<file path="src/rtl/mix_columns_seq.sv">
// Sequential AES MixColumns / InvMixColumns engine.
// Processes COLS_PER_CYCLE columns per RUN cycle between two valid/ready handshakes.
`timescale 1ns/1ps
module mix_columns_seq #(
    parameter int COLS_PER_CYCLE = 1
) (
    input  logic         clk,
    input  logic         rst_n,
    input  logic         in_valid,
    output logic         in_ready,
    input  logic         inv,
    input  logic [127:0] state_in,
    output logic         out_valid,
    input  logic         out_ready,
    output logic [127:0] state_out,
    output logic         busy
);

    localparam int C  = COLS_PER_CYCLE;
    localparam int N  = (C > 0) ? 4 / C : 1;
    localparam int CW = (N > 1) ? $clog2(N) : 1;

    generate
        if (!(C == 1 || C == 2 || C == 4)) begin : g_bad_cols
            $error("mix_columns_seq: COLS_PER_CYCLE must be 1, 2 or 4");
        end
    endgenerate

    typedef enum logic [1:0] {IDLE, RUN, DONE} state_e;

    state_e          st_q, st_d;
    logic [CW-1:0]   cnt_q, cnt_d;
    logic [127:0]    src_q, src_d;
    logic [127:0]    res_q, res_d;
    logic            inv_q, inv_d;
    logic            in_ready_q, in_ready_d;
    logic            out_valid_q, out_valid_d;
    logic            busy_q, busy_d;

    function automatic logic [7:0] xt(input logic [7:0] x);
        return {x[6:0], 1'b0} ^ (x[7] ? 8'h1B : 8'h00);
    endfunction

    // One column of the forward or inverse transform; coefficients rotate by row.
    function automatic logic [31:0] mix_col(input logic [31:0] col, input logic m);
        logic [3:0][7:0] a, x2, x3, x9, xb, xd, xe, b;
        logic [7:0] x4, x8;
        for (int r = 0; r < 4; r++) begin
            a[r]  = col[31-8*r -: 8];
            x2[r] = xt(a[r]);
            x4    = xt(x2[r]);
            x8    = xt(x4);
            x3[r] = x2[r] ^ a[r];
            x9[r] = x8 ^ a[r];
            xb[r] = x8 ^ x2[r] ^ a[r];
            xd[r] = x8 ^ x4 ^ a[r];
            xe[r] = x8 ^ x4 ^ x2[r];
        end
        for (int r = 0; r < 4; r++) begin
            if (m) begin
                b[r] = xe[r] ^ xb[(r+1)%4] ^ xd[(r+2)%4] ^ x9[(r+3)%4];
            end else begin
                b[r] = x2[r] ^ x3[(r+1)%4] ^ a[(r+2)%4] ^ a[(r+3)%4];
            end
        end
        return {b[0], b[1], b[2], b[3]};
    endfunction

    // Next-state, column datapath and registered handshake outputs.
    always_comb begin
        st_d        = st_q;
        cnt_d       = cnt_q;
        src_d       = src_q;
        res_d       = res_q;
        inv_d       = inv_q;
        in_ready_d  = in_ready_q;
        out_valid_d = out_valid_q;
        busy_d      = busy_q;
        unique case (st_q)
            IDLE: begin
                if (in_valid) begin
                    src_d      = state_in;
                    inv_d      = inv;
                    cnt_d      = '0;
                    st_d       = RUN;
                    in_ready_d = 1'b0;
                    busy_d     = 1'b1;
                end
            end
            RUN: begin
                for (int i = 0; i < C; i++) begin
                    res_d[127-32*(int'(cnt_q)*C+i) -: 32] =
                        mix_col(src_q[127-32*(int'(cnt_q)*C+i) -: 32], inv_q);
                end
                if (int'(cnt_q) == N - 1) begin
                    st_d        = DONE;
                    out_valid_d = 1'b1;
                end else begin
                    cnt_d = cnt_q + CW'(1);
                end
            end
            DONE: begin
                if (out_ready) begin
                    st_d        = IDLE;
                    out_valid_d = 1'b0;
                    busy_d      = 1'b0;
                    in_ready_d  = 1'b1;
                end
            end
            default: begin
                st_d        = IDLE;
                out_valid_d = 1'b0;
                busy_d      = 1'b0;
                in_ready_d  = 1'b1;
            end
        endcase
    end

    // State and datapath registers; reset discards any block in flight.
    always_ff @(posedge clk or negedge rst_n) begin
        if (!rst_n) begin
            st_q        <= IDLE;
            cnt_q       <= '0;
            src_q       <= '0;
            res_q       <= '0;
            inv_q       <= 1'b0;
            in_ready_q  <= 1'b1;
            out_valid_q <= 1'b0;
            busy_q      <= 1'b0;
        end else begin
            st_q        <= st_d;
            cnt_q       <= cnt_d;
            src_q       <= src_d;
            res_q       <= res_d;
            inv_q       <= inv_d;
            in_ready_q  <= in_ready_d;
            out_valid_q <= out_valid_d;
            busy_q      <= busy_d;
        end
    end

    assign in_ready  = in_ready_q;
    assign out_valid = out_valid_q;
    assign busy      = busy_q;
    assign state_out = res_q;

endmodule

</file>
<file path="config.mk">
export PLATFORM = ihp-sg13g2
export DESIGN_NAME = mix_columns_seq
export DESIGN_NICKNAME = d
export VERILOG_FILES = /design/src/rtl/mix_columns_seq.sv
export SDC_FILE = /design/constraint.sdc
export NUM_CORES = 1
export LEC_CHECK = 0
export BUFFER_PORTS_ARGS = -buffer_cell sg13g2_buf_2
export CELL_PAD_IN_SITES_DETAIL_PLACEMENT = 1
export CELL_PAD_IN_SITES_GLOBAL_PLACEMENT = 1
export CORE_ASPECT_RATIO = 0.9
export CORE_MARGIN = 25
export CORE_UTILIZATION = 46
export CTS_CLUSTER_SIZE = 7
export DETAILED_ROUTE_END_ITERATION = 16
export PLACE_DENSITY = 0.89
export RECOVER_POWER = 25
export SETUP_SLACK_MARGIN = 0.4
export SYNTH_ARGS = -nofsm -noshare
export SYNTH_HDL_FRONTEND = slang
export SYNTH_SLANG_ARGS = --single-unit
</file>
<file path="constraint.sdc">
create_clock -name clk -period 2.14 [get_ports clk]
set_input_delay 0 -clock clk [delete_from_list [all_inputs] [get_ports clk]]
set_output_delay 0 -clock clk [all_outputs]
set_load 0.05 [all_outputs]
</file>
==> run_results.csv, run 1 <==
group,metric,value,unit
floorplanning,core_area,0.0490,mm²
synth,yosys-top-cells-area,"dfrbpq_1 (56%), xnor2_1 (12%), mux2_1 (10%)",
timing,finalHoldViolCount,0,
timing,fin_worst_skew,0.0138,ns
finish,nNetsFinal,1879,
floorplanning,rows,55,
timing,fin_crit_sh,104,%
finish,area_delta_synth_final,42.0,%
drt,drtIter0Drc,845,
global_routing,grt_overflow_total,0,
timing,worstMarginPinSlew,0.396,ns
place,dp.cells,1408,
critical_path,start_kind,"flop",
timing,fmax,450,MHz
critical_path,crit_chain,"buf_8, buf_16, buf_8, mux4_1, buf_1, xor2_1, xnor2_1, xor2_1, xnor2_1, xnor2_1, xnor2_1, a21oi_2, a21oi_2",
synth,ys_warn_count,1,
status,violations,"negative setup slack",
synth,syn-cell-area,0.0231,mm²
floorplanning,design.die.area,0.0752,mm²
drt,vias,11908,
cts,cts_tree,"done",
timing,drv_fanout,0,
global_routing,antenna_found_initial,0,
cts,cts-htree-levels,3,
synth,synth_cells,1042,
critical_path,cpMostUsedCell,"xnor2_1",
drt,viasPerCell,6.80,
timing,timing.final.crit_period,2.22,ns
floorplanning,taps,0,
drt,wire_per_inst,47.9,µm
floorplanning,die_x,286,µm
finish,final_cell_count_no_fill,1750,
critical_path,path_buf_inv,4,
critical_path,path_delay_family,"XOR/XNOR gates",
timing,finalSetupViolCount,23,
synth,seq_area_frac_synth,55.9,%
place,io_buffers,263,
place,dp_slack,-0.170,ns
critical_path,cp_data_arrival_time,2.40,ns
synth,synthesis.nets,1175,
synth,ys_ff_latch,264,
critical_path,crit_path_end_kind,"flop",
finish,most-common-layout-cells,"buf_1 (339), dfrbpq_1 (262), buf_2 (207)",
synth,synth_area_per_cell,22.2,µm²
finish,final_common_cell,"buf_1",
critical_path,slowest_delay,0.22,ns
finish,drive_above_1_share,24.7,%
cts,clock_latency,0.31,ns
drt,dr.pass1.iters,5,
place,hpwl,47600,µm
floorplanning,pin_count,264,
critical_path,cp_slowest_cell,"dfrbpq_2",
status,status,"complete, but fails checks",
cts,cts.sinks,264,
timing,fin_ws,-0.0800,ns
global_routing,grt_usage,13.4,%
floorplanning,dieHeight,263,µm
timing,slew_viol_final,0,
place,gp_congestion,0.580,
timing,grt_setup_unrepaired,"yes",
critical_path,worstSetupPathType,"flop to flop",
cts,clk_path_buf_depth,3,
global_routing,grt_max_degree,9,
synth,synth_cell_types,24,
timing,maxSlewHeadroom,84.2,%
synth,synth_top_area_share,55.9,%
min_path,hp-class,"primary input to flop",
finish,antenna_cells,0,
drt,wirelength,83900,µm
drt,drc,0,
floorplanning,initial_utilization,47.2,%
critical_path,crit_required,2.32,ns
cts,cts_root_buffer,"buf_8",
global_routing,grt_pass1_wl,110000,µm
cts,path_clk_slew,0.03,ns
drt,antenna_left,0,
cts,cts_made_buffers,47,
critical_path,r2r_slack,-0.08,ns
global_routing,grt_pass1_vias,11847,
critical_path,cp_max_fo,8,
job,maxCapViolCount,0,
synth,synth_top_area_cell,"dfrbpq_1",
## tightest hold or removal path: stages
cell,delay [ns]
dlygate4sd3_1,0.34
buf_2,0.07
mux2_1,0.08
## state kept, by name, indices dropped and copies added (netlist names)
register	flops
busy	1
cnt_q	2
in_ready	1
inv_q	1
out_valid	1
src_q	128
st_q	2
state_out	128
## stage by stage
stage               utilization (%)  area [µm²]  setup TNS (ns)  hold WS [ns]
finish                         67.0       32800          -0.625         0.253
global route                   67.0       32800           -7.21         0.211
CTS                            65.9       32300               0         0.221
detailed placement             53.5       26200           -3.07         0.190
global placement               53.5       26200          -0.288         0.190
floorplan                         -       23200               0        0.0970
## logic make-up after synthesis
kind of cell,Yosys count,share of synthesized area (%)
muxes,161,15.4
buffers and inverters,78,3.29
DFF,264,55.9
xor gates and xnor gates,227,14.3
AOI/OAI and AO/OA,146,5.78
and+or+nand+nor,166,5.34
## area by class of cell
type | instances | area (µm²)
clock buffer | 52 | 2050
clock inverter | 1 | 7.26
fill | 2831 | 16200
inverter | 2 | 10.9
multi-input combinational | 700 | 10100
sequential | 264 | 12900
timing repair buffer | 731 | 7780
## synth_stat cells
library cell  number
buf_8              3
mux4_1            32
o21ai_1            2
nor2b_1            5
or2_1              1
a21o_1             3
nand2_2            1
nor3_1             1
buf_4              2
xor2_1            41
a21oi_1          141
mux2_1           129
nand2b_1           2
and3_1             1
nand2_1           12
dfrbpq_1         264
buf_1             57
and2_1             1
xnor2_1          186
buf_2             11
buf_16             3
nor2_1           141
inv_1              2
nand3_1            1
## worst paths after layout
check	end	startpoint	cells after the start
worst min-delay path	src_q[95]	state_in[95]	3
worst max register to register	state_out[44]	cnt_q[0]	13
min in group asynchronous	src_q[88]	rst_n	2
worst min register to register	state_out[26]	state_out[26]	2
worst max-delay path	state_out[44]	cnt_q[0]	13
max in group asynchronous	state_out[69]	rst_n	6
## metal layers
metal	part of all wire, %	global-route usage, %	vias up	routed length, µm
Metal2	55	35.8	6164	45900
Metal5	0.043	0	-	36
Metal4	6.3	0.619	8	5320
Metal1	-	-	5195	-
Metal3	39	18.8	541	32600
## timing repair
item                                   CTS  global route
endpoints found under the hold margin  135             0
setup endpoints to repair              128           128
hold buffers                           132             0
pin swaps                               96            58
resized for setup                      131            67
setup buffers                          121            36
Power of run 1 is left out: the tool's default activity adds up to more than one toggle a clock period on the data nets, which glitch-free logic cannot reach.
==> run 2: changes to the inputs <==
==> constraint.sdc (replaced) <==
create_clock -name clk -period 2.14 [get_ports clk]
set_input_delay 0 -clock clk [delete_from_list [all_inputs] [get_ports clk]]
set_output_delay 0 -clock clk [all_outputs]
set_load 0.02 [all_outputs]
==> run 2 against run 1 <==
  * The run still ends with negative setup slack unresolved
  * Routed wire length hardly changed
  * Core utilization hardly changed
  * Count of clock-buffer cells in the layout unchanged
==> run_results.csv, run 2 (same netlist as run 1, synthesis figures left out) <==
group,metric,value,unit
global_routing,grt_pass1_wl,110000,µm
place,io_buffers,263,
timing,drv_fanout,0,
timing,grt_setup_unrepaired,"yes",
cts,clk_path_buf_depth,3,
timing,fin_crit_sh,105,%
cts,cts_root_buffer,"buf_8",
critical_path,crit_required,2.32,ns
timing,fin_tns_setup,-0.893,ns
critical_path,cp_max_fo,8,
global_routing,metal3_usage,18.8,%
drt,wire_per_inst,47.9,µm
finish,most-common-layout-cells,"buf_1 (350), dfrbpq_1 (262), buf_2 (196)",
timing,fin_worst_skew,0.0121,ns
critical_path,worstSetupPathType,"flop to flop",
floorplanning,dieHeight,263,µm
timing,worstMarginPinSlew,0.382,ns
global_routing,grt_usage,13.4,%
drt,drtIter0Drc,893,
timing,hold_ws,0.254,ns
status,violations,"negative setup slack",
global_routing,use_metal2,35.8,%
finish,antenna_cells,0,
place,hpwl,47600,µm
critical_path,cp_data_arrival_time,2.43,ns
status,status,"complete, but fails checks",
finish,area_delta_synth_final,42.0,%
drt,drc,0,
timing,finalHoldViolCount,0,
floorplanning,die_x,286,µm
timing,finalSetupViolCount,24,
timing,slew_viol_final,0,
floorplanning,taps,0,
global_routing,grt_overflow_total,0,
global_routing,grt_pass1_vias,11847,
place,dpl_cell_area,0.0262,mm²
global_routing,grt_max_degree,9,
global_routing,top_usage_layer,"Metal2",
critical_path,start_kind,"flop",
cts,cts_tree,"done",
timing,maxSlewHeadroom,84.8,%
drt,vias,11891,
finish,n_fill_cell,2835,
cts,cts-htree-levels,3,
drt,wirelength,83900,µm
finish,final_common_cell,"buf_1",
job,maxCapViolCount,0,
finish,ff_latch_area,0.0129,mm²
timing,fmax,443,MHz
cts,clock_latency,0.31,ns
cts,path_clk_slew,0.03,ns
floorplanning,pin_count,264,
drt,antenna_left,0,
drt,viasPerCell,6.79,
min_path,hp-class,"primary input to flop",
finish,multiInputGateArea,0.0101,mm²
finish,stdcell_area,0.0328,mm²
floorplanning,rows,55,
drt,dr.pass1.iters,5,
timing,timing.final.crit_period,2.26,ns
cts,cts_made_buffers,47,
place,gp_congestion,0.580,
cts,cts.sinks,264,
floorplanning,initial_utilization,47.2,%
floorplanning,design.die.area,0.0752,mm²
global_routing,metal4_usage,0.619,%
global_routing,antenna_found_initial,0,
floorplanning,core_area,0.0490,mm²
finish,nNetsFinal,1879,
timing,fin_ws,-0.116,ns
finish,drive_above_1_share,24.1,%
critical_path,crit_path_end_kind,"flop",
-- run 2: cell types whose count changed in the layout (fill, tap and decap cells not counted) --
| cell | previous run | this run |
|---|---|---|
| buf_2 | 207 | 196 |
| buf_1 | 339 | 350 |
-- run 2: area by class of cell --
| class | instances | share of cell area (%) |
|---|---|---|
| repair buffers | 731 | 23.7 |
| clock inverters | 1 | 0.0221 |
| inverters | 2 | 0.0332 |
| clock buffers | 52 | 6.24 |
| flip-flops and latches | 264 | 39.4 |
| multi-input cells | 700 | 30.6 |
-- run 2: critical path: stages, from the launching register on --
cell and delay [ns]:
dfrbpq_2 0.22, buf_8 0.10, buf_16 0.08, buf_8 0.08, mux4_1 0.20, buf_1 0.14, xor2_1 0.14, xnor2_1 0.18
xor2_1 0.23, xnor2_1 0.16, xnor2_1 0.19, xnor2_1 0.14, a21oi_2 0.16, a21oi_2 0.11
-- run 2: per-stage QoR --
stage,std cells,setup WS [ns],util (%)
floorplan,1042,0.292,-
global placement,1408,-0.0644,53.5
detailed placement,1408,-0.170,53.5
CTS,1714,0.120,65.9
global route,1750,-0.212,67.0
finish,1750,-0.116,67.0
-- run 2: what timing repair did --
| item | 4_1_cts | 5_1_grt |
|---|---|---|
| setup buffers | 121 | 36 |
| hold buffers | 132 | 0 |
| hold endpoints to repair | 135 | 0 |
| pin swaps | 96 | 58 |
| gates resized for setup | 131 | 67 |
| endpoints found under the setup margin | 128 | 128 |
-- run 2: path summary, 6_finish.rpt --
check	from	to	slack [ns]	depth (start not counted)
worst max register to register	cnt_q[0]	state_out[44]	-0.12	13
worst max-delay path	cnt_q[0]	state_out[44]	-0.12	13
worst min-delay path	state_in[8]	src_q[8]	0.25	3
min in group asynchronous	rst_n	src_q[88]	0.44	2
max in group asynchronous	rst_n	state_out[37]	0.59	6
worst min register to register	state_out[26]	state_out[26]	0.30	2
-- run 2: metal layers --
metal / routed length [µm] / vias up
Metal3: 32600 / 518
Metal4: 4970 / 4
Metal2: 46300 / 6172
Metal5: 8 / -
Metal1: - / 5197
Power of run 2 is left out for the same reason.
==> run 3: changes to the inputs <==
--- a/config.mk
+++ b/config.mk
@@ -16,6 +16,8 @@
 export PLACE_DENSITY = 0.89
 export RECOVER_POWER = 25
 export SETUP_SLACK_MARGIN = 0.4
+export SKIP_CTS_REPAIR_TIMING = 1
 export SYNTH_ARGS = -nofsm -noshare
 export SYNTH_HDL_FRONTEND = slang
 export SYNTH_SLANG_ARGS = --single-unit
+export TNS_END_PERCENT = 5
==> run 3 against run 2 <==
  * The flow still finishes with violations (negative setup slack)
  * Non-clock buffer count down 86
  * Final cell count down 4.9%
  * Worst hold slack better by 0.0015 ns
  * Die area unchanged
  * Fmax up 3.4%
  * Cell area down 5.6%
  * Register-to-register slack better by 0.07 ns
  * Clock skew up 0.0040 ns
  * Worst setup slack better by 0.074 ns
  * Critical path type unchanged
  * Highest routed layer unchanged
==> run_results.csv, run 3 (same netlist as run 1, synthesis figures left out) <==
group,metric,value,unit
timing,drv_fanout,0,
critical_path,worstSetupPathType,"flop to flop",
critical_path,crit_required,2.31,ns
timing,timing.final.crit_period,2.18,ns
floorplanning,die_x,286,µm
global_routing,grt_usage,10.6,%
place,dp.cells,1408,
drt,wirelength,74400,µm
finish,ff_latch_area,0.0129,mm²
floorplanning,taps,0,
global_routing,grt_pass1_wl,89400,µm
floorplanning,pin_count,264,
place,hpwl,47500,µm
job,maxCapViolCount,0,
finish,most-common-layout-cells,"buf_1 (312), dfrbpq_1 (262), xnor2_1 (186)",
finish,final_common_cell,"buf_1",
status,status,"complete, but fails checks",
floorplanning,core_area,0.0490,mm²
place,io_buffers,263,
cts,cts_tree,"done",
critical_path,cpMostUsedCell,"xnor2_1",
floorplanning,initial_utilization,47.2,%
cts,clock_latency,0.32,ns
critical_path,crit_path_end_kind,"flop",
timing,grt_setup_unrepaired,"yes",
critical_path,r2r-end,"state_out[107]",
finish,multiInputGateArea,0.00949,mm²
critical_path,rr_worst_depth,12,
floorplanning,design.die.area,0.0752,mm²
timing,finalHoldViolCount,0,
cts,path_clk_slew,0.03,ns
place,gp_congestion,0.579,
drt,drc,0,
critical_path,crit_chain,"buf_8, mux4_1, xnor2_1, buf_2, xnor2_1, xor2_1, xnor2_1, xnor2_1, nor2b_1, xnor2_1, buf_2, a21oi_1",
drt,routed.top_layer,"Metal5",
finish,final_core_util,63.2,%
timing,maxSlewHeadroom,81.8,%
timing,fmax,458,MHz
drt,wl_metal3,30400,µm
global_routing,grt_overflow_total,0,
finish,nNetsFinal,1793,
timing,finalSetupViolCount,13,
drt,dr.pass1.iters,5,
finish,area_delta_synth_final,34.1,%
timing,worstMarginPinSlew,0.456,ns
timing,fin_ws,-0.0417,ns
drt,vias,11017,
global_routing,antenna_found_initial,0,
critical_path,cp_data_arrival_time,2.35,ns
critical_path,slowest_delay,0.32,ns
critical_path,cp_max_fo,5,
finish,antenna_cells,0,
cts,cts-htree-levels,3,
cts,cts_made_buffers,47,
critical_path,path_delay_family,"XOR/XNOR gates",
global_routing,grt_pass1_vias,10488,
timing,fin_worst_skew,0.0161,ns
drt,drtIter0Drc,818,
finish,n_fill_cell,2866,
min_path,hold_start,"state_in[41]",
cts,clk_path_buf_depth,3,
drt,antenna_left,0,
critical_path,rr_startpoint,"cnt_q[0]",
critical_path,r2r_slack,-0.04,ns
floorplanning,dieHeight,263,µm
critical_path,cp_slowest_cell,"mux4_1",
min_path,hold_depth,3,
global_routing,grt_max_degree,9,
timing,slew_viol_final,0,
cts,cts_root_buffer,"buf_8",
drt,viasPerCell,6.62,
drt,routed-wl-metal4,3650,µm
critical_path,start_kind,"flop",
status,violations,"negative setup slack",
finish,drive_above_1_share,16.2,%
floorplanning,rows,55,
drt,wire_per_inst,44.7,µm
finish,final_cell_count_no_fill,1665,
timing,fin_crit_sh,102,%
min_path,holdPathEnd,"src_q[41]",
cts,cts.sinks,264,
min_path,hp-class,"primary input to flop",
drt,wl_metal2,40200,µm
critical_path,path_buf_inv,3,
run 3: worst reg2reg max path, delay by kind of cell (launching register included):
family / cells / stage delay, ns
multiplexers: 1 / 0.32
buffers and inverters: 3 / 0.41
flip-flops: 1 / 0.26
AO/OA/AOI/OAI: 1 / 0.09
XOR/XNOR: 6 / 0.88
AND/OR/NAND/NOR: 1 / 0.09
run 3: layout make-up:
cell class | count | area share [%]
multi-input cells | 700 | 30.6
inverters | 2 | 0.0351
repair buffers | 645 | 21.0
clock buffers | 53 | 6.63
flip-flops and latches | 264 | 41.7
clock inverters | 1 | 0.0234
run 3: stage by stage:
stage          setup slack [ns]  area, µm²  TNS [ns]  hold WS [ns]
2_1_floorplan             0.292      23100         0        0.0970
3_3_place_gp            -0.0817      26300    -0.381         0.189
3_5_place_dp             -0.157      26300     -1.95         0.191
4_1_cts                  -0.188      28300     -6.35        -0.140
5_1_grt                  -0.167      31000     -7.49         0.233
6_report                -0.0417      31000    -0.276         0.255
run 3: worst max path at each step:
stage,from,to,slack (ns),cells past startpoint
final,cnt_q[0],state_out[107],-0.04,12
after global routing,cnt_q[0],state_out[92],-0.17,12
after CTS,cnt_q[0],state_out[118],-0.19,12
after detailed placement,cnt_q[0],state_out[86],-0.16,12
after global placement,cnt_q[0],state_out[22],-0.08,12
after floorplan,cnt_q[0],state_out[108],0.29,12
run 3: per-layer routing:
layer	global-route usage (%)	vias to the layer above
Metal3	17.4	446
Metal4	0.0454	5
Metal5	0	-
Metal1	-	5011
Metal2	25.8	5555
Power of run 3 is left out for the same reason.
